`config.mk`:
```
export PLATFORM = ihp-sg13g2
export DESIGN_NAME = fifo_drain_ctrl
export DESIGN_NICKNAME = d
export VERILOG_FILES = /design/src/rtl/fifo_drain_ctrl.sv
export SDC_FILE = /design/constraint.sdc
export NUM_CORES = 1
export LEC_CHECK = 0
export ABC_AREA = 1
export BUFFER_PORTS_ARGS = -buffer_cell sg13g2_buf_2
export CAP_MARGIN = 5
export CORE_ASPECT_RATIO = 0.75
export CORE_MARGIN = 22
export CORE_UTILIZATION = 49
export DETAILED_ROUTE_END_ITERATION = 12
export GPL_TIMING_DRIVEN = 0
export PLACE_DENSITY = 0.71
export SYNTH_ARGS = -nofsm -noshare
export SYNTH_HDL_FRONTEND = slang
export SYNTH_SLANG_ARGS = --single-unit
```
`constraint.sdc`:
```
create_clock -name clk -period 1.2 [get_ports clk]
set_input_delay 0 -clock clk [delete_from_list [all_inputs] [get_ports clk]]
set_output_delay 0 -clock clk [all_outputs]
set_load 0.03 [all_outputs]
```
`src/rtl/fifo_drain_ctrl.sv`:
```
// fifo_drain_ctrl: read-side consumer of a 16-deep FIFO status block.
// Watches fifo_empty/fifo_threshold and issues single-word rd strobes in bursts.
// Each word returned one cycle after its rd is captured into a 2-entry buffer.
// The buffer drains onto a valid/ready stream, and the last word of each burst
// carries m_last.
//
// Ports:
//   clk, rst_n        clock, asynchronous active-low reset
//   en                permit new bursts (a running burst always completes)
//   fifo_empty        FIFO empty status
//   fifo_threshold    FIFO occupancy >= 8
//   fifo_underflow    FIFO underflow flag
//   fifo_rd_data      FIFO read data, valid the cycle after rd
//   rd                FIFO read strobe (combinational)
//   m_data, m_valid,
//   m_last, m_ready   output stream; a transfer is m_valid & m_ready
//   busy              burst active, buffer non-empty or read in flight
//   burst_done        one-cycle pulse after a burst ends
//   err_underflow     sticky underflow error flag
//   err_clr           clears err_underflow (a new underflow takes priority)
module fifo_drain_ctrl #(
  parameter int unsigned DATA_W        = 8,
  parameter int unsigned MAX_BURST     = 8,
  parameter int unsigned FLUSH_TIMEOUT = 32
) (
  input  logic              clk,
  input  logic              rst_n,
  input  logic              en,
  input  logic              fifo_empty,
  input  logic              fifo_threshold,
  input  logic              fifo_underflow,
  input  logic [DATA_W-1:0] fifo_rd_data,
  output logic              rd,
  output logic [DATA_W-1:0] m_data,
  output logic              m_valid,
  output logic              m_last,
  input  logic              m_ready,
  output logic              busy,
  output logic              burst_done,
  output logic              err_underflow,
  input  logic              err_clr
);

  localparam int unsigned BEAT_W  = 8;
  localparam int unsigned IDLE_W  = 16;
  localparam int unsigned ENTRY_W = DATA_W + 1;

  localparam logic [BEAT_W-1:0] BEAT_MAX   = BEAT_W'(MAX_BURST);
  localparam logic [BEAT_W-1:0] BEAT_LAST  = BEAT_W'(MAX_BURST - 1);
  localparam logic [IDLE_W-1:0] IDLE_LIMIT = IDLE_W'(FLUSH_TIMEOUT - 1);

  typedef enum logic {
    S_IDLE  = 1'b0,
    S_DRAIN = 1'b1
  } state_e;

  state_e              state_q, state_d;
  logic [IDLE_W-1:0]   idle_cnt_q, idle_cnt_d;
  logic [BEAT_W-1:0]   beat_cnt_q, beat_cnt_d;
  logic                rd_q;
  logic                tag_q, tag_d;
  logic [1:0]          occ_q, occ_d;
  // Buffer entries are {last, data}; entry 0 is the head. Slots at or beyond
  // occ_q are kept at zero so an empty buffer presents m_data=0, m_last=0.
  logic [ENTRY_W-1:0]  buf0_q, buf0_d;
  logic [ENTRY_W-1:0]  buf1_q, buf1_d;
  logic                busy_q, busy_d;
  logic                burst_done_q, burst_done_d;
  logic                err_q, err_d;

  logic                pop;
  logic                push;
  logic                push_last;
  logic [ENTRY_W-1:0]  push_entry;
  logic [2:0]          occ_proj;
  logic                last_beat;
  logic                empty_exit;
  logic                drain_exit;
  logic                start_burst;

  // Read strobe and burst control decode.
  always_comb begin
    pop  = (occ_q != 2'd0) & m_ready;
    push = rd_q;
    // Projected occupancy once the in-flight word lands and any pop retires.
    occ_proj = 3'(occ_q) + 3'(rd_q) - 3'(pop);
    rd = (state_q == S_DRAIN) & ~fifo_empty & (occ_proj < 3'd2) &
         (beat_cnt_q < BEAT_MAX);
    last_beat  = rd & (beat_cnt_q == BEAT_LAST);
    // FIFO ran dry mid-burst: the word still in flight closes the burst.
    empty_exit = (state_q == S_DRAIN) & fifo_empty;
    drain_exit = last_beat | empty_exit;
    start_burst = (state_q == S_IDLE) & en & ~fifo_empty &
                  (fifo_threshold | (idle_cnt_q == IDLE_LIMIT));
    push_last  = tag_q | empty_exit;
    push_entry = {push_last, fifo_rd_data};
  end

  // Next-state logic for FSM, counters, buffer and status flags.
  always_comb begin
    state_d      = state_q;
    idle_cnt_d   = idle_cnt_q;
    beat_cnt_d   = beat_cnt_q;
    buf0_d       = buf0_q;
    buf1_d       = buf1_q;
    occ_d        = occ_q;
    tag_d        = last_beat;
    burst_done_d = drain_exit;
    err_d        = err_q;
    busy_d       = 1'b0;

    unique case (state_q)
      S_IDLE: begin
        if (start_burst) begin
          state_d    = S_DRAIN;
          idle_cnt_d = '0;
          beat_cnt_d = '0;
        end else if (fifo_empty) begin
          idle_cnt_d = '0;
        end else if (en && (idle_cnt_q < IDLE_LIMIT)) begin
          // With en low the flush timer is frozen.
          idle_cnt_d = idle_cnt_q + 1'b1;
        end
      end
      S_DRAIN: begin
        if (rd) begin
          beat_cnt_d = beat_cnt_q + 1'b1;
        end
        if (drain_exit) begin
          state_d = S_IDLE;
        end
      end
      default: state_d = S_IDLE;
    endcase

    // Two-entry shift buffer: pop moves entry 1 to the head.
    unique case ({push, pop})
      2'b10: begin
        if (occ_q == 2'd0) begin
          buf0_d = push_entry;
        end else begin
          buf1_d = push_entry;
        end
        occ_d = occ_q + 2'd1;
      end
      2'b01: begin
        buf0_d = buf1_q;
        buf1_d = '0;
        occ_d  = occ_q - 2'd1;
      end
      2'b11: begin
        if (occ_q == 2'd1) begin
          buf0_d = push_entry;
        end else begin
          buf0_d = buf1_q;
          buf1_d = push_entry;
        end
      end
      default: ;
    endcase

    // Sticky error: a new underflow wins over a simultaneous clear.
    if (fifo_underflow) begin
      err_d = 1'b1;
    end else if (err_clr) begin
      err_d = 1'b0;
    end

    busy_d = (state_d != S_IDLE) | (occ_d != 2'd0) | rd;
  end

  // State and output registers.
  always_ff @(posedge clk or negedge rst_n) begin
    if (!rst_n) begin
      state_q      <= S_IDLE;
      idle_cnt_q   <= '0;
      beat_cnt_q   <= '0;
      rd_q         <= 1'b0;
      tag_q        <= 1'b0;
      occ_q        <= 2'd0;
      buf0_q       <= '0;
      buf1_q       <= '0;
      busy_q       <= 1'b0;
      burst_done_q <= 1'b0;
      err_q        <= 1'b0;
    end else begin
      state_q      <= state_d;
      idle_cnt_q   <= idle_cnt_d;
      beat_cnt_q   <= beat_cnt_d;
      rd_q         <= rd;
      tag_q        <= tag_d;
      occ_q        <= occ_d;
      buf0_q       <= buf0_d;
      buf1_q       <= buf1_d;
      busy_q       <= busy_d;
      burst_done_q <= burst_done_d;
      err_q        <= err_d;
    end
  end

  assign m_data        = buf0_q[DATA_W-1:0];
  assign m_last        = buf0_q[DATA_W];
  assign m_valid       = (occ_q != 2'd0);
  assign busy          = busy_q;
  assign burst_done    = burst_done_q;
  assign err_underflow = err_q;

`ifndef SYNTHESIS
  // The rd gating guarantees a free slot for every captured word.
  a_no_overflow: assert property (@(posedge clk) disable iff (!rst_n)
    !(push && (occ_q == 2'd2) && !pop));
  a_no_rd_empty: assert property (@(posedge clk) disable iff (!rst_n)
    !(rd && fifo_empty));
`endif

endmodule
```
==> flow_summary.yaml, run 1 <==
sta:
  setup_viol: 0
  slew_headroom_pct: 90.6
  timing.final.crit_share_pct: 98.4
  min_period_ns: 1.18
  timing.final.hold_violations: 0
  worst_slew_pin_slew_ns: 0.237
  clock_skew_ns: 0.00554
  drv_fanout: 0
  max_freq_ghz: 0.847
  rsz0062_at_grt: "true"
  final_max_slew_viol_count: 0
floorplan:
  coreArea_sq_um: 8570
  die_y_microns: 125
  die_w_microns: 152
  nWellTaps: 0
  row_count: 21
  ios: 30
  die_area_sq_um: 19100
  initial_core_util_pct: 50.4
grt:
  grt_usage_pct: 5.70
  grt_max_degree: 9
  overflow: 0
  grt_antenna_before_repair: 0
  grt_pass1_vias: 2041
  grt_pass1_wl_microns: 12400
cts:
  cts_tree: "built"
  h-tree-depth: 3
  clock-sinks: 50
  clock_latency_ns: 0.24
  clockBufferDepth: 2
  ctsRootBufferMaster: "buf_4"
  path_clk_slew_ns: 0.05
  cts_buffers: 9
worst_setup_path:
  start_kind: "register"
  critPathCaptureType: "register"
  crit_arrival_ns: 1.29
  critPathRequiredTime_ns: 1.31
  critPathKind: "reg2reg"
  cp_max_fo: 8
placed_design:
  io_buffers: 29
  hpwl_microns: 5580
  gp_congestion: 0.494
  place_area_sq_um: 4720
yosys:
  synth_area_sq_um: 4320
  ys_seq_area_share_pct: 56.7
  avgSynthCellArea_sq_um: 16.7
  synthXorXnorAreaFrac_pct: 1.68
  synth_comb_area_leader: "simple AND/OR/NAND/NOR gates"
  ys_ff_latch: 50
  postSynthCellCount: 258
  synthDistinctLibCells: 27
  synth-simple-area-share_pct: 24.5
  synth_mux_area_share_pct: 0
  yosysWarnings: 1
  synth_nets: 274
  synth_compound_area_share_pct: 8.61
routing:
  vias_per_cell: 5.51
  wl_microns: 8100
  firstDrtPassIters: 4
  via_count: 2005
  final_antenna_net_count: 0
  dr.first_iter.drc_count: 92
  avgRoutedWirePerCell_microns: 22.3
  drc_errors: 0
power_and_ir_drop:
  leakage_nw: 230
  peakVddDrop_v: 0.00723
  power-per-cell-area_nw_per_um2: 871
  finalPower_w: 0.00487
cells_and_area:
  nets: 376
  finalInstanceArea_sq_um: 5580
  antenna_cells: 0
  syn_to_final_growth_pct: 29.2
  layout-drive-gt1-share_pct: 28.3
outcome:
  status: "finished clean"
min_path:
  hp-class: "in2reg"
run:
  maxCapViolCount: 0
## synth_stat cells
| cell type | instances | share of area [%] |
|---|---|---|
| xnor2_1 | 3 | 1.0 |
| o21ai_1 | 26 | 5.5 |
| xor2_1 | 2 | 0.67 |
| nand2_1 | 27 | 4.5 |
| nor2_1 | 33 | 5.5 |
| nor4_2 | 1 | 0.50 |
| buf_1 | 1 | 0.17 |
| buf_2 | 2 | 0.42 |
| inv_4 | 2 | 0.50 |
| buf_4 | 2 | 0.67 |
| nand3_1 | 19 | 4.0 |
| nor2_2 | 6 | 1.5 |
| buf_8 | 3 | 1.6 |
| or2_1 | 1 | 0.21 |
| and3_1 | 1 | 0.29 |
| a21oi_1 | 12 | 2.5 |
| a21oi_2 | 1 | 0.34 |
| inv_1 | 31 | 3.9 |
| buf_16 | 1 | 1.0 |
| dfrbpq_1 | 50 | 57 |
| nor2b_1 | 5 | 1.0 |
| a21o_1 | 1 | 0.29 |
| nor2b_2 | 6 | 1.8 |
| inv_2 | 1 | 0.17 |
| nand4_1 | 6 | 1.5 |
| nor3_1 | 5 | 1.0 |
| nand2_2 | 10 | 2.5 |
## metal layers
metal | routed length (microns) | global-route usage, % | vias to the layer above | share of wire [%]
Metal1 | - | - | 1075 | -
Metal2 | 4500 | 14.3 | 873 | 56
Metal3 | 3300 | 9.07 | 51 | 41
Metal4 | 296 | 0.122 | 6 | 3.7
Metal5 | 8 | 0 | - | 0.099
## area by class of cell
| class | count | area (sq um) |
|---|---|---|
| fill | 416 | 2990 |
| clock buffer | 9 | 131 |
| buffer | 8 | 142 |
| timing repair buffer | 92 | 1070 |
| multi-input combinational | 165 | 1530 |
| inverter | 34 | 209 |
| sequential | 50 | 2460 |
| clock inverter | 6 | 32.7 |
## worst max-delay path, cell delays in order, from the launching register on
cell and delay (ns):
dfrbpq_2 0.21, inv_4 0.04, buf_16 0.07, nor2_2 0.06, nand3_1 0.11, nor4_2 0.16
nand2_2 0.12, nand2_2 0.06, buf_8 0.08, buf_16 0.07, nand2_2 0.04, o21ai_1 0.04
## through the flow
stage	util (%)	setup TNS (ns)	setup slack (ns)	hold WS [ns]	cells
after floorplan	-	0	0.121	0.0970	258
after global placement	53.5	0	0.0201	0.162	287
after detailed placement	55.1	-6.61	-0.321	0.172	306
after CTS	61.3	-0.00193	-0.00193	0.0817	342
after global routing	65.1	-0.494	-0.0826	0.111	364
final	65.1	0	0.0188	0.0961	364
## kinds of logic (layout without fill, tap and decap cells)
group | count (synthesis) | after routing
xor+xnor | 5 | 5
compound gates | 40 | 40
buf+inv | 43 | 149
simple gates | 120 | 120
flops | 50 | 50
## sequential cells by signal (all words and copies together) (netlist names)
signal / flops
idle_cnt_q: 16
buf0_q: 9
buf1_q: 9
beat_cnt_q: 8
occ_q: 2
burst_done: 1
busy: 1
err_underflow: 1
push: 1
state_q: 1
tag_q: 1
## report_power, final
part	internal (W)	switching, W	total [W]
registers	0.00272	0.000116	0.00284
logic	0.000613	0.000763	0.00138
clock network	0.000291	0.000361	0.000652
total	0.00363	0.00124	0.00487
## placed cells by master (no fill, tap or decap), drive strengths merged, types with 2 or more instances in the layout
cell,synthesis,layout
nor3,5,5
xnor2,3,3
xor2,2,2
nand4,6,6
buf,9,98
nand2,37,37
nor2,39,39
nand3,19,19
nor2b,11,11
dlygate4sd3,0,11
inv,34,40
dfrbpq,50,50
a21oi,13,13
o21ai,26,26
## worst paths after layout
path,cells past startpoint,to,slack [ns],startpoint
worst max-delay path,11,beat_cnt_q[2],0.02,state_q
worst min-delay path,5,idle_cnt_q[1],0.1,en
worst max register to register,11,beat_cnt_q[2],0.02,state_q
worst min register to register,1,beat_cnt_q[6],0.28,beat_cnt_q[6]
max in group asynchronous,4,idle_cnt_q[4],0.71,rst_n
min in group asynchronous,3,buf1_q[2],0.32,rst_n
## repair_timing
action                                  in CTS  in global routing
hold buffers                                11                  0
resized for setup                           32                 26
hold endpoints to repair                    18                  0
pin swaps                                    5                 11
setup buffers                               11                 22
endpoints found under the setup margin      37                 40
Power figures use the tool's default switching activity.
==> run 2, diff against run 1 <==
--- a/config.mk
+++ b/config.mk
@@ -14,6 +14,7 @@
 export DETAILED_ROUTE_END_ITERATION = 12
 export GPL_TIMING_DRIVEN = 0
 export PLACE_DENSITY = 0.71
+export REMOVE_ABC_BUFFERS = 1
 export SYNTH_ARGS = -nofsm -noshare
 export SYNTH_HDL_FRONTEND = slang
 export SYNTH_SLANG_ARGS = --single-unit
==> flow_summary.yaml, run 2 (same netlist as run 1, synthesis figures left out) <==
outcome:
  status: "complete, but fails checks"
  failed_checks: "setup timing"
sta:
  setup_tns_ns: -0.0000644
  timing.final.crit_share_pct: 100
  slew_headroom_pct: 90.7
  worst_slew_pin_slew_ns: 0.234
  final_max_slew_viol_count: 0
  timing.final.hold_violations: 0
  max_freq_ghz: 0.833
  min_period_ns: 1.20
  drv_fanout: 0
  fin_ws_ns: -0.0000644
  rsz0062_at_grt: "true"
  clock_skew_ns: 0.00742
  setup_viol: 1
cells_and_area:
  nets: 350
  largest_register_ffs: 16
  finalInstanceArea_sq_um: 5140
  antenna_cells: 0
  layout.cells.non_filler: 338
  layout_commonest_cell: "dfrbpq_1"
  fin_util_pct: 60.0
  layout-drive-gt1-share_pct: 26.0
  largest_register: "idle_cnt_q"
  syn_to_final_growth_pct: 19.0
  final_cell_mix: "46 x dfrbpq_1, 35 x inv_1, 32 x nor2_1, 32 x buf_2, 26 x o21ai_1"
  reg.largest.list: "idle_cnt_q (16), buf0_q (9), buf1_q (9)"
worst_setup_path:
  crit_arrival_ns: 1.31
  reg2reg_slack_ns: -0.00006
  cp_max_fo: 4
  worstReg2RegStart: "occ_q[0]"
  start_kind: "register"
  critPathCaptureType: "register"
  slowest_delay_ns: 0.22
  crit_chain: "inv_4 -> a21oi_2 -> nand2_2 -> buf_8 -> nand2_2 -> nand3_1 -> nand2_2 -> buf_1 -> nand3_1 -> nand2_1 -> nand3_1"
  startpoint: "occ_q[0]"
  r2r_cells: 11
  critPathRequiredTime_ns: 1.31
  endpoint: "busy"
  critPathKind: "reg2reg"
  cp_slowest_cell: "dfrbpq_2"
  worstReg2RegEnd: "busy"
cts:
  ctsRootBufferMaster: "buf_4"
  clockBufferDepth: 2
  cts_tree: "built"
  cts_buffers: 9
  clock_latency_ns: 0.24
  clock-sinks: 50
  path_clk_slew_ns: 0.05
  h-tree-depth: 3
routing:
  firstDrtPassIters: 4
  drc_errors: 0
  dr.first_iter.drc_count: 62
  vias_per_cell: 5.62
  wl_microns: 7270
  final_antenna_net_count: 0
  avgRoutedWirePerCell_microns: 21.5
  via_count: 1899
floorplan:
  die_area_sq_um: 19100
  row_count: 21
  nWellTaps: 0
  coreArea_sq_um: 8570
  die_y_microns: 125
  initial_core_util_pct: 50.4
  die_w_microns: 152
  ios: 30
power_and_ir_drop:
  power-per-cell-area_nw_per_um2: 893
  p_sw_w: 0.00116
  peakVddDrop_v: 0.0114
  intPower_w: 0.00343
  p_clk_share_pct: 14.2
  combPwrFrac_pct: 24.2
  leakage_nw: 245
  switching_share_pct: 25.2
  seqPwrFrac_pct: 61.6
grt:
  grt_antenna_before_repair: 0
  grt_pass1_vias: 1919
  grt_pass1_wl_microns: 11600
  overflow: 0
  grt_usage_pct: 5.35
  grt_max_degree: 9
placed_design:
  gp_congestion: 0.492
  io_buffers: 29
  hpwl_microns: 5260
  placedCellCount: 297
  place_area_sq_um: 4550
min_path:
  hp-class: "in2async"
run:
  maxCapViolCount: 0
run 2: cell count changes in the layout (fill, tap and decap cells not counted), sizes merged:
cell,delta
buf,-26
run 2: stage by stage:
stage / hold WS, ns / power [W] / setup slack, ns
floorplan: 0.0970 / 0.00344 / -0.239
global route: 0.0899 / 0.00481 / -0.104
global placement: 0.162 / 0.00373 / -0.665
detailed placement: 0.165 / 0.00379 / -0.304
CTS: 0.000746 / 0.00452 / 0.00826
finish: 0.0932 / 0.00459 / -0.0000644
run 2: metal layers:
| metal | up-vias | track usage, % | wire length (microns) |
|---|---|---|---|
| Metal1 | 1026 | - | - |
| Metal2 | 833 | 13.4 | 3870 |
| Metal3 | 40 | 8.58 | 3100 |
| Metal4 | 0 | 0.0730 | 300 |
| Metal5 | - | 0 | 0 |
run 2: layout make-up:
class	instances	area, sq um
clock buffers	9	131
clock inverters	6	32.7
fillers	446	3430
flip-flops and latches	50	2460
inverters	34	209
repair buffers	74	789
multi-input cells	165	1520
run 2: worst min path at each step:
stage,slack (ns),startpoint,to,cells past startpoint
2_1_floorplan,0.1,rst_n,beat_cnt_q[0],0
3_3_place_gp,0.16,fifo_underflow,err_underflow,2
3_5_place_dp,0.16,fifo_underflow,err_underflow,2
4_1_cts,0.0007,fifo_empty,burst_done,3
5_1_grt,0.09,rst_n,buf1_q[5],2
6_report,0.09,rst_n,buf1_q[5],2
run 2: critical path, delay by kind of cell, from the launching register on:
kind                   cells  cell delay [ns]
and+or+nand+nor            7             0.54
buffers and inverters      3             0.22
DFF                        1             0.22
AOI/OAI and AO/OA          1             0.11
run 2: what timing repair did:
action                                  in CTS  in global routing
pin swaps                                    1                  4
hold buffers                                10                  1
endpoints found under the setup margin      31                 38
resized for setup                           21                 13
endpoints found under the hold margin       17                  1
setup buffers                                4                 11
cloned                                       0                  0
run 2: power groups by stage:
stage                     combinational (W)  clock, W  sequential [W]
after global routing                0.00122  0.000734         0.00285
after global placement             0.000897         0         0.00284
after detailed placement           0.000953         0         0.00284
final                               0.00111  0.000653         0.00283
after CTS                           0.00103  0.000670         0.00282
after floorplan                    0.000458         0         0.00298
==> run 3, diff against run 2 <==
--- a/config.mk
+++ b/config.mk
@@ -10,10 +10,10 @@
 export CAP_MARGIN = 5
 export CORE_ASPECT_RATIO = 0.75
 export CORE_MARGIN = 22
-export CORE_UTILIZATION = 49
+export CORE_UTILIZATION = 46
 export DETAILED_ROUTE_END_ITERATION = 12
 export GPL_TIMING_DRIVEN = 0
-export PLACE_DENSITY = 0.71
+export PLACE_DENSITY = 0.67
 export REMOVE_ABC_BUFFERS = 1
 export SYNTH_ARGS = -nofsm -noshare
 export SYNTH_HDL_FRONTEND = slang
==> flow_summary.yaml, run 3 (same netlist as run 1, synthesis figures left out) <==
worst_setup_path:
  critPathCaptureType: "register"
  critPathRequiredTime_ns: 1.30
  worstReg2RegEnd: "beat_cnt_q[3]"
  crit_arrival_ns: 1.25
  reg2reg_slack_ns: 0.05
  startpoint: "occ_q[0]"
  endpoint: "beat_cnt_q[3]"
  start_kind: "register"
  critPathKind: "reg2reg"
  r2r_cells: 12
  cp_max_fo: 8
  worstReg2RegStart: "occ_q[0]"
sta:
  worst_slew_pin_slew_ns: 0.234
  slew_headroom_pct: 90.7
  rsz0062_at_grt: "true"
  final_max_slew_viol_count: 0
  worst_hold_slack_ns: 0.0241
  clock_skew_ns: 0.00436
  timing.final.crit_share_pct: 95.5
  max_freq_ghz: 0.873
  drv_fanout: 0
  setup_viol: 0
  timing.final.hold_violations: 0
  min_period_ns: 1.15
routing:
  drt-metal2-wl_microns: 3770
  wl_microns: 7200
  via_count: 1858
  drc_errors: 0
  vias_per_cell: 5.55
  route.metal4.wl_microns: 57
  dr.first_iter.drc_count: 69
  avgRoutedWirePerCell_microns: 21.5
  firstDrtPassIters: 4
  routed-wl-metal3_microns: 3370
  final_antenna_net_count: 0
cells_and_area:
  largest_register_ffs: 16
  largest_register: "idle_cnt_q"
  final_cell_mix: "44 x dfrbpq_1, 35 x inv_1, 33 x buf_2"
  syn_to_final_growth_pct: 18.1
  finalInstanceArea_sq_um: 5100
  reg.largest.list: "idle_cnt_q (16), buf0_q (9), buf1_q (9)"
  nets: 347
  antenna_cells: 0
  layout_commonest_cell: "dfrbpq_1"
  fin_util_pct: 55.1
  layout-drive-gt1-share_pct: 26.9
placed_design:
  hpwl_microns: 5240
  io_buffers: 29
  gp_congestion: 0.484
  place_area_sq_um: 4560
grt:
  grt_usage_pct: 5.03
  grt_pass1_vias: 1914
  overflow: 0
  grt_pass1_wl_microns: 11300
  grt_max_degree: 9
  grt_antenna_before_repair: 0
floorplan:
  die_y_microns: 128
  die_area_sq_um: 19900
  row_count: 22
  coreArea_sq_um: 9260
  ios: 30
  die_w_microns: 156
  nWellTaps: 0
  initial_core_util_pct: 46.6
cts:
  ctsRootBufferMaster: "buf_4"
  h-tree-depth: 3
  clock_latency_ns: 0.23
  cts_tree: "built"
  clockBufferDepth: 2
  cts_buffers: 9
  clock-sinks: 50
  path_clk_slew_ns: 0.05
power_and_ir_drop:
  leakage_nw: 287
  p_sw_w: 0.00114
  power-per-cell-area_nw_per_um2: 893
  intPower_w: 0.00342
  p_clk_share_pct: 14.3
  peakVddDrop_v: 0.00665
  combPwrFrac_pct: 23.6
  switching_share_pct: 24.9
  seqPwrFrac_pct: 62.2
min_path:
  hp-class: "in2reg"
run:
  maxCapViolCount: 0
outcome:
  status: "finished clean"
-- run 3: power groups by stage --
stage | logic [W] | registers [W] | clock network (W)
2_1_floorplan | 0.000458 | 0.00298 | 0
3_3_place_gp | 0.000895 | 0.00284 | 0
3_5_place_dp | 0.000941 | 0.00285 | 0
4_1_cts | 0.00102 | 0.00282 | 0.000671
5_1_grt | 0.00118 | 0.00285 | 0.000719
6_report | 0.00107 | 0.00283 | 0.000649
-- run 3: how the worst min path moves through the flow --
stage                         startpoint  cells after the start  slack [ns]       endpoint
final                         fifo_empty                      3        0.02     burst_done
after global routing          fifo_empty                      4        0.03        state_q
after CTS                     fifo_empty                      3        0.01     burst_done
after detailed placement  fifo_underflow                      2        0.16  err_underflow
after global placement    fifo_underflow                      2        0.16  err_underflow
after floorplan                    rst_n                      0         0.1  beat_cnt_q[0]
-- run 3: per-stage QoR --
stage	total power (W)	cells	setup slack (ns)	setup TNS [ns]
detailed placement	0.00379	298	-0.262	-3.89
global placement	0.00373	278	-0.636	-9.30
global route	0.00475	335	-0.0619	-0.200
CTS	0.00451	328	0.00119	0
floorplan	0.00344	249	-0.239	-3.43
finish	0.00455	335	0.0542	0
-- run 3: area by class of cell --
cell class / instances / area [sq um]
fillers: 521 / 4160
clock inverters: 6 / 32.7
clock buffers: 9 / 131
inverters: 34 / 209
flip-flops and latches: 50 / 2460
multi-input cells: 165 / 1520
repair buffers: 71 / 744
-- run 3: what timing repair did --
item / 4_1_cts / 5_1_grt
pin swaps: 3 / 8
hold buffers: 10 / 0
setup endpoints to repair: 30 / 42
resized for setup: 18 / 17
setup buffers: 5 / 7
hold endpoints to repair: 17 / 0
-- run 3: metal layers --
layer,GRT usage [%],up-vias,share of wire (%)
Metal5,0,-,0.014
Metal4,0,2,0.79
Metal3,8.71,26,47
Metal2,11.8,810,52
Metal1,-,1020,-
-- run 3: critical path, cell delays in order (launching register included) --
cell      delay, ns
dfrbpq_2       0.21
inv_4          0.04
a21oi_2        0.09
nand2_2        0.08
buf_8          0.09
nand2_2        0.04
nand2_2        0.05
nand2_2        0.04
nand2_2        0.07
nand2_2        0.06
nand2_2        0.06
buf_8          0.09
o21ai_1        0.09
